File: config.mk
export PLATFORM = ihp-sg13g2
export DESIGN_NAME = load_seq_ctrl
export DESIGN_NICKNAME = d
export VERILOG_FILES = /design/src/rtl/core_pkg.sv /design/src/rtl/load_lane_ext.sv /design/src/rtl/load_seq_ctrl.sv
export SDC_FILE = /design/constraint.sdc
export NUM_CORES = 1
export LEC_CHECK = 0
export ABC_CLOCK_PERIOD_IN_PS = 1200
export BUFFER_PORTS_ARGS = -buffer_cell sg13g2_buf_2
export CAP_MARGIN = 20
export CORE_ASPECT_RATIO = 1.2
export CORE_UTILIZATION = 49
export DETAILED_ROUTE_END_ITERATION = 6
export GPL_ROUTABILITY_DRIVEN = 1
export PLACE_DENSITY = 0.79
export SKIP_CTS_REPAIR_TIMING = 1
export SLEW_MARGIN = 20
export SYNTH_ARGS = -nofsm -noshare
export SYNTH_HDL_FRONTEND = slang
export SYNTH_HIERARCHICAL = 1
export SYNTH_SLANG_ARGS = --single-unit
File: constraint.sdc
create_clock -name clk -period 1.2 [get_ports clk]
set_input_delay 0.06 -clock clk [delete_from_list [all_inputs] [get_ports clk]]
set_output_delay 0.06 -clock clk [all_outputs]
set_load 0.03 [all_outputs]
File: src/rtl/core_pkg.sv
// -----------------------------------------------------------------------------
// core_pkg
// Shared types and helpers for the 64-bit core's load path.
//   XLEN          : architectural register width
//   ld_size_t     : load size/extension encoding as carried by the pipeline
//   ld_err_t      : response error encoding returned to writeback
//   state_t       : load sequencer states
//   is_misaligned : alignment check for a byte offset and load size
// -----------------------------------------------------------------------------
package core_pkg;

    localparam int XLEN = 64;

    typedef enum logic [1:0] {
        LD_D  = 2'b00,
        LD_W  = 2'b01,
        LD_H  = 2'b10,
        LD_BU = 2'b11
    } ld_size_t;

    typedef enum logic [1:0] {
        ERR_NONE     = 2'b00,
        ERR_MISALIGN = 2'b01,
        ERR_TIMEOUT  = 2'b10
    } ld_err_t;

    typedef enum logic [1:0] {
        IDLE = 2'b00,
        REQ  = 2'b01,
        RESP = 2'b10
    } state_t;

    // A load is misaligned when its byte offset is not a multiple of its size.
    function automatic logic is_misaligned(input logic [2:0] off, input ld_size_t size);
        logic mis;
        case (size)
            LD_D:    mis = (off != 3'b000);
            LD_W:    mis = (off[1:0] != 2'b00);
            LD_H:    mis = off[0];
            LD_BU:   mis = 1'b0;
            default: mis = 1'b1;
        endcase
        return mis;
    endfunction

endpackage

File: src/rtl/load_lane_ext.sv
// -----------------------------------------------------------------------------
// load_lane_ext
// Combinational byte-lane select and sign/zero extension of a doubleword read.
// Kept free of any sequencing so the store/AMO path can reuse it.
//   rdata    in  XLEN  doubleword returned by data memory
//   byte_off in  3     byte offset of the access within the doubleword
//   size     in  2     ld / lw / lh / lbu
//   result   out XLEN  lane-shifted, extended load result
// -----------------------------------------------------------------------------
module load_lane_ext
    import core_pkg::*;
(
    input  logic [XLEN-1:0] rdata,
    input  logic [2:0]      byte_off,
    input  ld_size_t        size,
    output logic [XLEN-1:0] result
);

    logic [XLEN-1:0] lane_s;

    // Shift the addressed byte down to bit 0, then extend according to size.
    always_comb begin
        lane_s = rdata >> {byte_off, 3'b000};
        case (size)
            LD_D:    result = lane_s;
            LD_W:    result = {{32{lane_s[31]}}, lane_s[31:0]};
            LD_H:    result = {{48{lane_s[15]}}, lane_s[15:0]};
            LD_BU:   result = {56'd0, lane_s[7:0]};
            default: result = lane_s;
        endcase
    end

endmodule

File: src/rtl/load_seq_ctrl.sv
// -----------------------------------------------------------------------------
// load_seq_ctrl
// Sequences one outstanding data-memory load: accepts a request from the MEM
// stage, issues a doubleword-aligned read with req/ack, extends the addressed
// lane and returns the result (or a misalign/timeout error) to writeback.
//   clk, rst_n                 clock, async active-low reset
//   ld_valid/ld_ready          request handshake; ld_addr/ld_size/ld_tag payload
//   mem_req/mem_addr           aligned read request, held until ack or timeout
//   mem_ack/mem_rdata          read data, sampled only while in REQ
//   rsp_valid/rsp_ready        response handshake; rsp_data/rsp_tag/rsp_err
//   busy                       controller is not idle
// -----------------------------------------------------------------------------
module load_seq_ctrl
    import core_pkg::*;
#(
    parameter int TAG_W   = 5,
    parameter int TIMEOUT = 255
) (
    input  logic             clk,
    input  logic             rst_n,
    input  logic             ld_valid,
    output logic             ld_ready,
    input  logic [XLEN-1:0]  ld_addr,
    input  logic [1:0]       ld_size,
    input  logic [TAG_W-1:0] ld_tag,
    output logic             mem_req,
    output logic [XLEN-1:0]  mem_addr,
    input  logic             mem_ack,
    input  logic [XLEN-1:0]  mem_rdata,
    output logic             rsp_valid,
    input  logic             rsp_ready,
    output logic [XLEN-1:0]  rsp_data,
    output logic [TAG_W-1:0] rsp_tag,
    output logic [1:0]       rsp_err,
    output logic             busy
);

    // Counter only needs to reach TIMEOUT-1.
    localparam int CNT_W = (TIMEOUT > 1) ? $clog2(TIMEOUT) : 1;
    localparam logic [CNT_W-1:0] CNT_LAST = CNT_W'((TIMEOUT > 0) ? (TIMEOUT - 1) : 0);

    state_t           state_q, state_d;
    logic [XLEN-1:0]  mem_addr_q, mem_addr_d;
    logic [2:0]       off_q, off_d;
    ld_size_t         size_q, size_d;
    logic [TAG_W-1:0] tag_q, tag_d;
    logic [XLEN-1:0]  data_q, data_d;
    ld_err_t          err_q, err_d;
    logic [CNT_W-1:0] cnt_q, cnt_d;
    logic             mem_req_q, mem_req_d;
    logic             rsp_valid_q, rsp_valid_d;
    logic             busy_q, busy_d;
    logic [XLEN-1:0]  ext_s;

    load_lane_ext u_lane_ext (
        .rdata    (mem_rdata),
        .byte_off (off_q),
        .size     (size_q),
        .result   (ext_s)
    );

    // Next-state, payload capture and timeout counting.
    always_comb begin
        state_d    = state_q;
        mem_addr_d = mem_addr_q;
        off_d      = off_q;
        size_d     = size_q;
        tag_d      = tag_q;
        data_d     = data_q;
        err_d      = err_q;
        cnt_d      = {CNT_W{1'b0}};
        case (state_q)
            IDLE: begin
                if (ld_valid && ld_ready) begin
                    mem_addr_d = {ld_addr[XLEN-1:3], 3'b000};
                    off_d      = ld_addr[2:0];
                    size_d     = ld_size_t'(ld_size);
                    tag_d      = ld_tag;
                    if (is_misaligned(ld_addr[2:0], ld_size_t'(ld_size))) begin
                        // Misaligned loads never touch memory.
                        data_d  = {XLEN{1'b0}};
                        err_d   = ERR_MISALIGN;
                        state_d = RESP;
                    end else begin
                        state_d = REQ;
                    end
                end else begin
                    state_d = IDLE;
                end
            end
            REQ: begin
                // Ack takes priority over a timeout landing in the same cycle.
                if (mem_ack) begin
                    data_d  = ext_s;
                    err_d   = ERR_NONE;
                    state_d = RESP;
                end else if ((TIMEOUT != 0) && (cnt_q == CNT_LAST)) begin
                    data_d  = {XLEN{1'b0}};
                    err_d   = ERR_TIMEOUT;
                    state_d = RESP;
                end else begin
                    cnt_d   = cnt_q + CNT_W'(1'b1);
                end
            end
            RESP: begin
                if (rsp_ready) begin
                    state_d = IDLE;
                end else begin
                    state_d = RESP;
                end
            end
            default: begin
                state_d = IDLE;
            end
        endcase
        mem_req_d   = (state_d == REQ);
        rsp_valid_d = (state_d == RESP);
        busy_d      = (state_d != IDLE);
    end

    // State and output registers; reset discards any in-flight load.
    always_ff @(posedge clk or negedge rst_n) begin
        if (!rst_n) begin
            state_q     <= IDLE;
            mem_addr_q  <= {XLEN{1'b0}};
            off_q       <= 3'b000;
            size_q      <= LD_D;
            tag_q       <= {TAG_W{1'b0}};
            data_q      <= {XLEN{1'b0}};
            err_q       <= ERR_NONE;
            cnt_q       <= {CNT_W{1'b0}};
            mem_req_q   <= 1'b0;
            rsp_valid_q <= 1'b0;
            busy_q      <= 1'b0;
        end else begin
            state_q     <= state_d;
            mem_addr_q  <= mem_addr_d;
            off_q       <= off_d;
            size_q      <= size_d;
            tag_q       <= tag_d;
            data_q      <= data_d;
            err_q       <= err_d;
            cnt_q       <= cnt_d;
            mem_req_q   <= mem_req_d;
            rsp_valid_q <= rsp_valid_d;
            busy_q      <= busy_d;
        end
    end

    assign ld_ready  = ~busy_q;
    assign busy      = busy_q;
    assign mem_req   = mem_req_q;
    assign mem_addr  = mem_addr_q;
    assign rsp_valid = rsp_valid_q;
    assign rsp_data  = data_q;
    assign rsp_tag   = tag_q;
    assign rsp_err   = err_q;

endmodule
# Yosys cells after proc, flatten, opt, wreduce, memory -nomap -nowiden
# Index checks and enable logic that the tools add are counted.
dict set report op_classes {
  n_addsub 1
  n_eq_ne 14
  shifts 1
  mux 23
  n_bitwise 1
  n_reduce_logical 10
}
# operator count
set ops {}
lappend ops {{$mux 64} 4}
lappend ops {{$pmux 64 s4} 1}
lappend ops {{$pmux 64 s2} 1}
lappend ops {{$shr 64x6->64} 1}
lappend ops {{$mux 8} 3}
lappend ops {{$mux 2} 9}
lappend ops {{$eq 2x2->1 const B} 6}
lappend ops {{$add 8x1->8 const B} 1}
lappend ops {{$eq 2x1->1 const B} 4}
lappend ops {{$eq 8x8->1 const B} 1}
lappend ops {{$logic_not 2->1} 3}
lappend ops {{$pmux 2 s3} 1}
lappend ops {{$reduce_bool 2->1} 3}
lappend ops {{$ne 2x2->1 const B} 2}
lappend ops {{$pmux 1 s4} 1}
lappend ops {{$pmux 2 s2} 1}
lappend ops {{$reduce_and 4->1} 1}
lappend ops {{$ne 3x3->1 const B} 1}
lappend ops {{$reduce_bool 3->1} 1}
lappend ops {{$mux 1} 2}
lappend ops {{$reduce_and 2->1} 1}
lappend ops {{$logic_and 1x1->1} 1}
lappend ops {{$not 1->1} 1}
dict set report word_totals {
  reg_bits 150
  in_bits 140
  output_inout_bits 139
  elab_cells 61
}

# Depth between registers and ports, before layout
# Gate-level depths: netlist of the first run.
dict set report logic_depth {
  word_depth 8
  mapped_depth 10
}

# Cells and area by module
# Netlist of the first run, hierarchy kept.
# module instances cells_per_inst area_per_inst_um2
set by_module_without_submodules {}
lappend by_module_without_submodules {load_seq_ctrl 1 524 12060.3}
lappend by_module_without_submodules {load_lane_ext 1 282 3877.2}

# Worst setup path before layout of the first run
# Ideal clock, no wire load.
dict set report synth_path {
  kind {reg2reg}
  start {register off_q[0]}
  end {register data_q[52], in the netlist rsp_data[52]}
  setup_ps 138
  arrival_ps 1158
  slack_ps -97
  stages_incl_launch_ff 11
  path_buffers 4
  period_less_slack_ps 1297
  cell_sequence {dfrbpq_1 > buf_8 > buf_16 > mux2_1 > mux4_1 > buf_4 > buf_2 > a22oi_1 > o21ai_1 > a21oi_1 > a221oi_1}
}
dict set report synth_between {
  elab_chain_len 4
}
# element line
set synth_lines {}
lappend synth_lines {{start, declared} load_seq_ctrl.sv:44} ;# logic [2:0] off_q, off_d;
lappend synth_lines {{start signal, assigned} load_seq_ctrl.sv:126} ;# off_q <= 3'b000;
lappend synth_lines {{start signal, assigned} load_seq_ctrl.sv:138} ;# off_q <= off_d;
lappend synth_lines {{$shr 64x6->64} load_lane_ext.sv:23} ;# lane_s = rdata >> {byte_off, 3'b000};
lappend synth_lines {{$pmux 64 s4} load_lane_ext.sv:24} ;# case (size)
lappend synth_lines {{net ext_s[52]} load_seq_ctrl.sv:53} ;# logic [XLEN-1:0] ext_s;
lappend synth_lines {{$mux 64} load_seq_ctrl.sv:93} ;# if (mem_ack) begin
lappend synth_lines {{$pmux 64 s2} load_seq_ctrl.sv:72} ;# case (state_q)
lappend synth_lines {{end signal, assigned} load_seq_ctrl.sv:129} ;# data_q <= {XLEN{1'b0}};
lappend synth_lines {{end signal, assigned} load_seq_ctrl.sv:141} ;# data_q <= data_d;
lappend synth_lines {{end, declared} load_seq_ctrl.sv:47} ;# logic [XLEN-1:0] data_q, data_d;
# The timed path passes the listed nets, and every way through them passes these cells. The select of a mux whose other input is x is not followed.
# A chain may end at the register's enable or synchronous reset.

# Final worst setup path of the first run
dict set report layout_path {
  start {register off_q[0]}
  end {register data_q[39], in the netlist rsp_data[39]}
}
# Same word-level chain as after synthesis.

==> results.md, run 1 <==
- Cell taking the most area after synthesis: dfrbpq_1
- Seq/Total Area, Yosys: 45.5%
- Max VDD drop: 20.0 mV
- Critical register-to-register path startpoint: off_q[0]
- Worst slew margin: 88.2%
- PnR worst setup slack: -0.285 ns
- 1st-iter DRT viols: 823
- Worst setup path start: off_q[0]
- HPWL after DPL: 35.0 mm
- WHS: 0.0514 ns
- Deepest clock path buffer count: 3
- IO Port Bufs: 275
- CTS tree: built
- Number of inserted diodes: 0
- Vias: 9300
- Most frequent cells in the layout: 313 x buf_2, 167 x buf_1, 161 x mux2_1, 145 x dfrbpq_1, 116 x a21oi_1
- Clock slew at reported path FFs: 0.03 ns
- Routed wl Metal4: 3.84 mm
- Final wirelength: 48.5 mm
- Most used DFF post-synth: dfrbpq_1
- Failing checks: max-fanout violations, negative setup slack
- Crit share post-route: 124%
- Post-Syn Area per Cell: 19.8 sq um
- Die area: 0.0464 sq mm
- DR WL Metal3: 20.2 mm
- Flops & latches, synth: 148
- H-tree depth: 5
- Cell area after synthesis: 0.0159 sq mm
- Max-slew violation count: 0
- CP Data Arrival Time: 1.71 ns
- Setup CP Type: flop to flop
- FF+latch area: 0.00726 sq mm
- Row count: 51
- Worst slew pin tran: 0.297 ns
- CP startpoint kind: flop
- WL Metal2: 24.5 mm
- Crit. End Element: flop
- Warnings from Yosys: 4
- P_leak: 0.791 uW
- DRT antenna net count: 0
- Fillers: 1306
- CTS sink cnt: 148
- Overall Global Routing Usage: 12.0%
- Share of cells above drive strength 1: 33.6%
- Post-route clock skew: 0.00777 ns
- Initial antenna violation count: 0
- Die X: 200 um
- Pin count of the biggest net entering global routing: 17
- Status: finished, violations left
- Synth top area share: 45.5%
- Final #Nets: 1509
- GP Congestion: 0.584
- DR WL/cell: 35.2 um
- Synth-to-layout area growth: 42.2%
- CTS root buffer: buf_8
- Setup-failing EPs final: 73
- Crit Path Max Fanout: 8
- Tmin final: 1.49 ns
- Multi-input logic area: 0.00738 sq mm
- RSZ-0062 raised after global routing: yes
- Max-cap viol count: 0
- Die Span Y: 233 um
- Commonest non-fill, non-tap cell in the layout: buf_2
- Critical Path RT: 1.43 ns
- Vias in the first global route: 8634
- Syn Inst Count: 806
- Power Density: 1300 mW/mm^2
- Starting density of the core: 50.4%
- Peak Freq: 673 MHz
- Tap cells: 0
- Final Hold Viols: 0
- Hold WC Path Type: primary input to async pin
- Synth top area cells: dfrbpq_1 45%, mux2_1 19%, a21oi_1 7.4%
- First-pass GRT wire length: 63.9 mm
- Number of buffers created by CTS: 49
- Core area: 0.0316 sq mm
- DR DRC count: 0
- Number of I/O pins: 279
- Place WS: -0.205 ns
- Synth cell types: 39
- Drt pass-1 iters: 5
- Worst-skew pair later-pin latency: 0.37 ns
- Grt total ovfl: 0
- Vias per std cell: 6.74
- Post-route core utilization: 71.6%
- Max-fanout violation count: 1
[stage by stage]
step / total power, uW / instances / setup TNS (ns) / instance area, sq um
floorplan: 18500 / 808 / -3.02 / 16100
global placement: 22200 / 1236 / -7.48 / 19600
detailed placement: 22500 / 1239 / -9.53 / 19600
CTS: 28300 / 1300 / -11.26 / 21200
global route: 30600 / 1379 / -17.88 / 22700
finish: 29400 / 1379 / -11.45 / 22700
[worst max-delay path, stage by stage (launching register included)]
cell	delay [ns]
dfrbpq_2	0.23
mux2_1	0.20
buf_2	0.09
a221oi_1	0.18
buf_4	0.19
buf_8	0.10
o21ai_1	0.08
a21oi_1	0.14
a221oi_1	0.12
[path summary, 6_finish.rpt]
| check | to | slack (ns) | cells after the start |
|---|---|---|---|
| min | cnt_q[0] | 0.05 | 2 |
| max reg2reg | rsp_data[39] | -0.29 | 8 |
| max in group asynchronous | mem_addr[38] | 0.77 | 3 |
| min reg2reg | rsp_data[23] | 0.29 | 2 |
| min in group clk | rsp_data[59] | 0.07 | 5 |
| max | rsp_data[39] | -0.29 | 8 |
[synthesized netlist by cell type (2+ instances only)]
| cell type | number |
|---|---|
| a21o_1 | 3 |
| a21oi_1 | 130 |
| a221oi_1 | 66 |
| a22oi_1 | 54 |
| and2_1 | 4 |
| buf_1 | 29 |
| buf_16 | 6 |
| buf_2 | 32 |
| buf_4 | 9 |
| buf_8 | 20 |
| dfrbpq_1 | 148 |
| inv_1 | 9 |
| mux2_1 | 164 |
| mux4_1 | 9 |
| nand2_1 | 33 |
| nand2b_1 | 2 |
| nand3_1 | 3 |
| nor2_1 | 11 |
| nor2_2 | 2 |
| nor2b_1 | 11 |
| nor3_1 | 2 |
| nor4_2 | 2 |
| o21ai_1 | 36 |
| xnor2_1 | 5 |
| xor2_1 | 2 |
[sequential cells by signal (all words and copies together), names as in the netlist]
signal / count
rsp_err: 2
mem_addr: 61
off_q: 3
cnt_q: 8
rsp_valid: 1
size_q: 2
rsp_data: 64
rsp_tag: 5
busy: 1
state_q: 1
[cells by family after synthesis]
family / count (synthesis) / synth area share (%)
XOR/XNOR: 7 / 0.638
other: 1 / 0.0455
multiplexers: 173 / 20.8
AND/OR/NAND/NOR: 81 / 4.58
buffers and inverters: 107 / 9.05
flip-flops: 148 / 45.5
AO/OA/AOI/OAI: 289 / 19.4
[layer usage]
layer   global-route usage, %  part of all wire, %  vias to the layer above
Metal1                      -                    -                     4345
Metal2                   30.8                   50                     4478
Metal3                   17.9                   42                      471
Metal4                  0.513                  7.9                        6
Metal5                      0                0.037                        -
[report_power, final]
| group | total, uW | switching (uW) | internal [uW] |
|---|---|---|---|
| logic | 13300 | 7250 | 6080 |
| registers | 10300 | 891 | 9400 |
| clock network | 5790 | 1800 | 3980 |
[cell type report]
class                      count  share of cell area (%)
clock inverter                12                   0.288
tie                            3                  0.0960
multi-input combinational    550                    32.6
clock buffer                  49                    6.63
sequential                   148                    32.0
inverter                      11                   0.296
timing repair buffer         606                    28.1
No activity file was read; power rests on OpenSTA's default activity.
==> run 2: changes to the inputs <==
- ABC_AREA: default -> 1
- CORE_UTILIZATION: 49 -> 48
==> run 2 against run 1 <==
Effect of this change: via count down 5.6%; sequential share of layout area is 1.6 points higher; worst hold slack got worse by 0.00091 ns; clock skew grew 0.00061 ns; critical path depth shrank 2; final cell count is 8.7% higher; count of clock-buffer cells in the layout unchanged; clock power is essentially flat; the flow still finishes with violations (max-fanout violations, negative setup slack); fmax increased by 20%; setup slack improved by 0.25 ns; routed wire length decreased by 6.6%.
==> results.md, run 2 <==
- Largest family of logic cells by synthesized area: simple AND/OR/NAND/NOR gates
- Warnings from Yosys: 4
- Setup CP Type: flop to flop
- Overall power: 28200 uW
- Drt pass-1 iters: 4
- Power Density: 1300 mW/mm^2
- Placed cell area: 0.0183 sq mm
- Layout Cells excl Fill: 1499
- Post-placement cell count: 1360
- Die Span Y: 227 um
- Max-slew violation count: 0
- Most frequent cell on the critical path: buf_4
- Grt total ovfl: 0
- Flops & latches, synth: 148
- Share of cells above drive strength 1: 30.0%
- Worst-skew pair later-pin latency: 0.37 ns
- Fillers: 1324
- Crit share post-route: 103%
- Critical Path RT: 1.44 ns
- CTS root buffer: buf_8
- 1st-iter DRT viols: 540
- Tmin final: 1.24 ns
- Number of buffers created by CTS: 49
- Most frequent cells in the layout: 316 x nand2_1, 307 x buf_2, 146 x dfrbpq_1, 114 x buf_1, 79 x nand3_1
- Cell area after synthesis: 0.0148 sq mm
- Row count: 50
- DR WL Metal3: 19.9 mm
- CTS tree: built
- PnR worst setup slack: -0.0365 ns
- DR WL/cell: 30.3 um
- Place WS: -0.359 ns
- Seq/Total Area, Yosys: 49.0%
- Cell taking the most area after synthesis: dfrbpq_1
- Syn Inst Count: 970
- CP top delay family: buffers and inverters
- Synth top area share: 49.0%
- Compound-gate portion of the synthesized area: 7.19%
- Crit. End Element: flop
- Crit Path Max Fanout: 8
- Multiplexer share of the synthesized area: 9.32%
- CP Data Arrival Time: 1.48 ns
- Max-cap viol count: 0
- Starting density of the core: 49.0%
- Number of inserted diodes: 0
- WHS: 0.0504 ns
- Critical Path, Cell by Cell: nor2_1, nand3_1, buf_4, buf_4, buf_1, mux2_1
- GP Congestion: 0.607
- Pin count of the biggest net entering global routing: 17
- Initial antenna violation count: 0
- IO Port Bufs: 275
- Worst path bufs/invs: 3
- Critical path's slowest cell: mux2_1
- Hold WC Path Type: primary input to flop
- Worst slew pin tran: 0.257 ns
- Status: finished, violations left
- Overall Global Routing Usage: 11.9%
- Final #Nets: 1629
- Deepest clock path buffer count: 3
- Multi-input logic area: 0.00665 sq mm
- Vias in the first global route: 8365
- Tap cells: 0
- DR DRC count: 0
- Number of I/O pins: 279
- Vias: 8779
- Final Hold Viols: 0
- RSZ-0062 raised after global routing: yes
- Max-fanout violation count: 1
- Routed wl Metal4: 2.22 mm
- DRT antenna net count: 0
- Die X: 195 um
- Post-route cell area: 0.0216 sq mm
- Post-synthesis xor/xnor area fraction: 0%
- Clock slew at reported path FFs: 0.03 ns
- Simple-Gate Fraction of Synth Area: 27.5%
- Commonest non-fill, non-tap cell in the layout: nand2_1
- Worst slew margin: 89.8%
- Synth cell types: 27
- Core area: 0.0302 sq mm
- Failing checks: max-fanout violations, negative setup slack
- Max VDD drop: 43.0 mV
- Post-synth top cells: 339 x nand2_1, 148 x dfrbpq_1, 79 x nand3_1
- H-tree depth: 5
- WL Metal2: 23.2 mm
- Final wirelength: 45.4 mm
- Post-Syn Area per Cell: 15.3 sq um
- HPWL after DPL: 31.9 mm
- Synth top area cells: dfrbpq_1 49%, nand2_1 17%, mux2_1 9.3%
- Peak Freq: 809 MHz
- Setup-failing EPs final: 10
- Max FFs per register: 64
- CTS sink cnt: 148
- Vias per std cell: 5.86
- First-pass GRT wire length: 59.7 mm
- Synth-to-layout area growth: 46.0%
- CP startpoint kind: flop
- Most numerous cell in the Yosys netlist: nand2_1
- P_leak: 0.751 uW
- Die area: 0.0444 sq mm
- FF+latch area: 0.00725 sq mm
- Most used DFF post-synth: dfrbpq_1
- Post-route clock skew: 0.00838 ns
- Worst path max stage delay: 0.25 ns
run 2: cell count changes after synthesis, sizes merged, moves of 25 or more:
cell / before / now
nor2: 13 / 42
nand3: 3 / 79
buf: 96 / 71
a21oi: 130 / 44
inv: 11 / 39
o21ai: 36 / 67
nand2: 34 / 344
a221oi: 66 / 0
a22oi: 54 / 0
mux2: 164 / 76
run 2: routing by layer:
metal,part of all wire (%),global-route usage (%),up-vias
Metal1,-,-,4326
Metal2,51,29.3,4106
Metal3,44,19.1,345
Metal4,4.9,0.262,2
Metal5,0.011,0,-
run 2: path summary, 6_finish.rpt:
check / startpoint / endpoint / slack, ns / cells past startpoint
min: ld_valid / rsp_err[0] / 0.05 / 5
max reg2reg: rsp_valid / mem_addr[34] / -0.04 / 6
max in group asynchronous: rst_n / mem_addr[12] / 0.43 / 4
min reg2reg: rsp_data[11] / rsp_data[11] / 0.28 / 2
min in group asynchronous: rst_n / rsp_err[1] / 0.35 / 2
max: rsp_valid / mem_addr[34] / -0.04 / 6
run 2: logic make-up after synthesis:
logic type / after synthesis
other cells: 1
mux: 76
flops: 148
buf+inv: 110
compound gates: 115
simple gates: 520
run 2: power by group:
group | internal, uW | switching (uW)
clock | 3980 | 1840
sequential | 9510 | 876
combinational | 5080 | 6900
total | 18600 | 9620
run 2: worst min-delay path, cell delays in order:
cell and delay (ns):
buf_2 0.06, nand3_1 0.04, buf_4 0.10, a21oi_2 0.04
a21o_1 0.08
run 2: cell type report:
| class | count | area share (%) |
|---|---|---|
| Inverter | 39 | 1.08 |
| Clock buffer | 49 | 6.96 |
| Sequential cell | 148 | 33.6 |
| Tie cell | 3 | 0.101 |
| Timing Repair Buffer | 537 | 27.2 |
| Clock inverter | 12 | 0.302 |
| Multi-Input combinational cell | 711 | 30.8 |
run 2: stage by stage:
stage	TNS (ns)	utilization, %
floorplan	0	-
global placement	-0.110	60.5
detailed placement	-4.00	60.5
CTS	-4.51	65.7
global route	-2.37	71.5
finish	-0.129	71.5
==> run 3: changes to the inputs <==
- GPL_TIMING_DRIVEN: default -> 0
==> run 3 against run 2 <==
Effect of this change: the run still ends with max-fanout violations, negative setup slack unresolved; combinational power is 16% higher; critical path depth increased by 7; first-iteration DRC count increased by 57%; fmax decreased by 16%; power up 6.7%; critical path type unchanged; largest cell class unchanged.
==> results.md, run 3 (synthesized netlist as in run 2, its figures left out) <==
- Setup TNS: -13.18 ns
- Synth-to-layout area growth: 51.6%
- Drt pass-1 iters: 5
- Deepest clock path buffer count: 3
- Failing checks: max-fanout violations, negative setup slack
- CTS tree: built
- Number of inserted diodes: 0
- Post-route core utilization: 74.3%
- Worst reg2reg path depth: 13
- Die X: 195 um
- Hold WC Path Type: primary input to async pin
- Post-route clock skew: 0.0101 ns
- Flop2flop setup slack: -0.27 ns
- DR DRC count: 0
- RSZ-0062 raised after global routing: yes
- Worst r2r dst: rsp_data[33]
- Max FFs per register: 64
- Commonest non-fill, non-tap cell in the layout: buf_2
- DR WL Metal3: 21.7 mm
- Final #Nets: 1645
- Critical register-to-register path startpoint: off_q[0]
- Top layer in use: Metal5
- H-tree depth: 5
- Worst-skew pair later-pin latency: 0.37 ns
- WL Metal2: 23.4 mm
- Max-slew violation count: 0
- Post-placement cell count: 1340
- 1st-iter DRT viols: 847
- Tap cells: 0
- Overall power: 30100 uW
- Max VDD drop: 22.2 mV
- CTS root buffer: buf_8
- Share of cells above drive strength 1: 34.5%
- Row count: 50
- Core area: 0.0302 sq mm
- Most frequent cells in the layout: 311 x buf_2, 303 x nand2_1, 144 x dfrbpq_1, 94 x buf_1, 79 x nand3_1
- Worst slew pin tran: 0.285 ns
- Clock slew at reported path FFs: 0.03 ns
- Status: finished, violations left
- Crit. End Element: flop
- DRT antenna net count: 0
- Vias per std cell: 6.23
- HPWL after DPL: 34.0 mm
- Number of I/O pins: 279
- IO Port Bufs: 275
- First-pass GRT wire length: 62.1 mm
- Critical Path RT: 1.45 ns
- Vias: 9443
- Number of buffers created by CTS: 49
- Final wirelength: 50.6 mm
- Fillers: 1181
- Layout Cells excl Fill: 1515
- P_leak: 0.733 uW
- Power Density: 1340 mW/mm^2
- Routed wl Metal4: 5.32 mm
- Max-cap viol count: 0
- DR WL/cell: 33.4 um
- FF+latch area: 0.00726 sq mm
- Crit share post-route: 122%
- Pin count of the biggest net entering global routing: 17
- GP Congestion: 0.614
- Max-fanout violation count: 1
- Starting density of the core: 49.0%
- Final Hold Viols: 0
- Worst slew margin: 88.6%
- PnR worst setup slack: -0.267 ns
- Die area: 0.0444 sq mm
- Crit Path Max Fanout: 8
- Setup-failing EPs final: 64
- Initial antenna violation count: 0
- Die Span Y: 227 um
- Overall Global Routing Usage: 12.6%
- Tmin final: 1.47 ns
- Peak Freq: 682 MHz
- Multi-input logic area: 0.00681 sq mm
- CP startpoint kind: flop
- CTS sink cnt: 148
- Setup CP Type: flop to flop
- Vias in the first global route: 8564
- CP Data Arrival Time: 1.72 ns
- Grt total ovfl: 0
-- run 3: cell count changes in the layout (fill, tap and decap cells not counted), moves of 8 or more --
cell     change
a21oi_1     -11
a21oi_2     +11
buf_16       +8
nand2_1     -13
buf_8        +8
buf_1       -20
buf_4       +17
nand2_2     +13
-- run 3: worst max-delay path by stage --
stage | end | cells past startpoint | from
after floorplan | mem_addr[20] | 6 | busy
after global placement | rsp_data[9] | 1 | rst_n
after detailed placement | rsp_data[41] | 13 | off_q[0]
after CTS | rsp_data[41] | 13 | off_q[0]
after global routing | rsp_data[59] | 14 | off_q[0]
final | rsp_data[33] | 13 | off_q[0]
-- run 3: per-stage QoR --
step	worst slack (ns)	hold slack, ns	instance area [sq um]
after global placement	-0.875	0.252	17300
after floorplan	0.0893	0.157	14800
after global routing	-0.333	0.0799	22400
after CTS	-0.756	-0.147	19500
after detailed placement	-0.739	0.253	18000
final	-0.267	0.0624	22400
-- run 3: report_power, final --
| part | internal, uW | switching, uW |
|---|---|---|
| sequential | 9510 | 807 |
| clock | 3980 | 1850 |
| combinational | 6020 | 7890 |
-- run 3: layer usage --
layer | vias up | track usage, %
Metal5 | - | 0
Metal4 | 29 | 1.64
Metal2 | 4397 | 29.7
Metal1 | 4361 | -
Metal3 | 656 | 20.2
-- run 3: worst max-delay path, cell delays in order (launching register included) --
cell and delay (ns):
dfrbpq_2 0.21, buf_8 0.09, buf_16 0.07, buf_16 0.07, buf_1 0.08, nor3_2 0.13
nand2b_1 0.11, nand3_1 0.11, buf_4 0.13, buf_8 0.09, buf_16 0.07, nand3_1 0.05
nand2_1 0.08, nand2_1 0.05
-- run 3: layout make-up --
cell class	instances	share of cell area (%)
Buffer	71	4.76
Multi-Input combinational cell	711	30.4
Sequential cell	148	32.4
Tie cell	3	0.0971
Clock inverter	12	0.291
Clock buffer	49	6.70
Inverter	39	1.04
Timing Repair Buffer	482	24.4
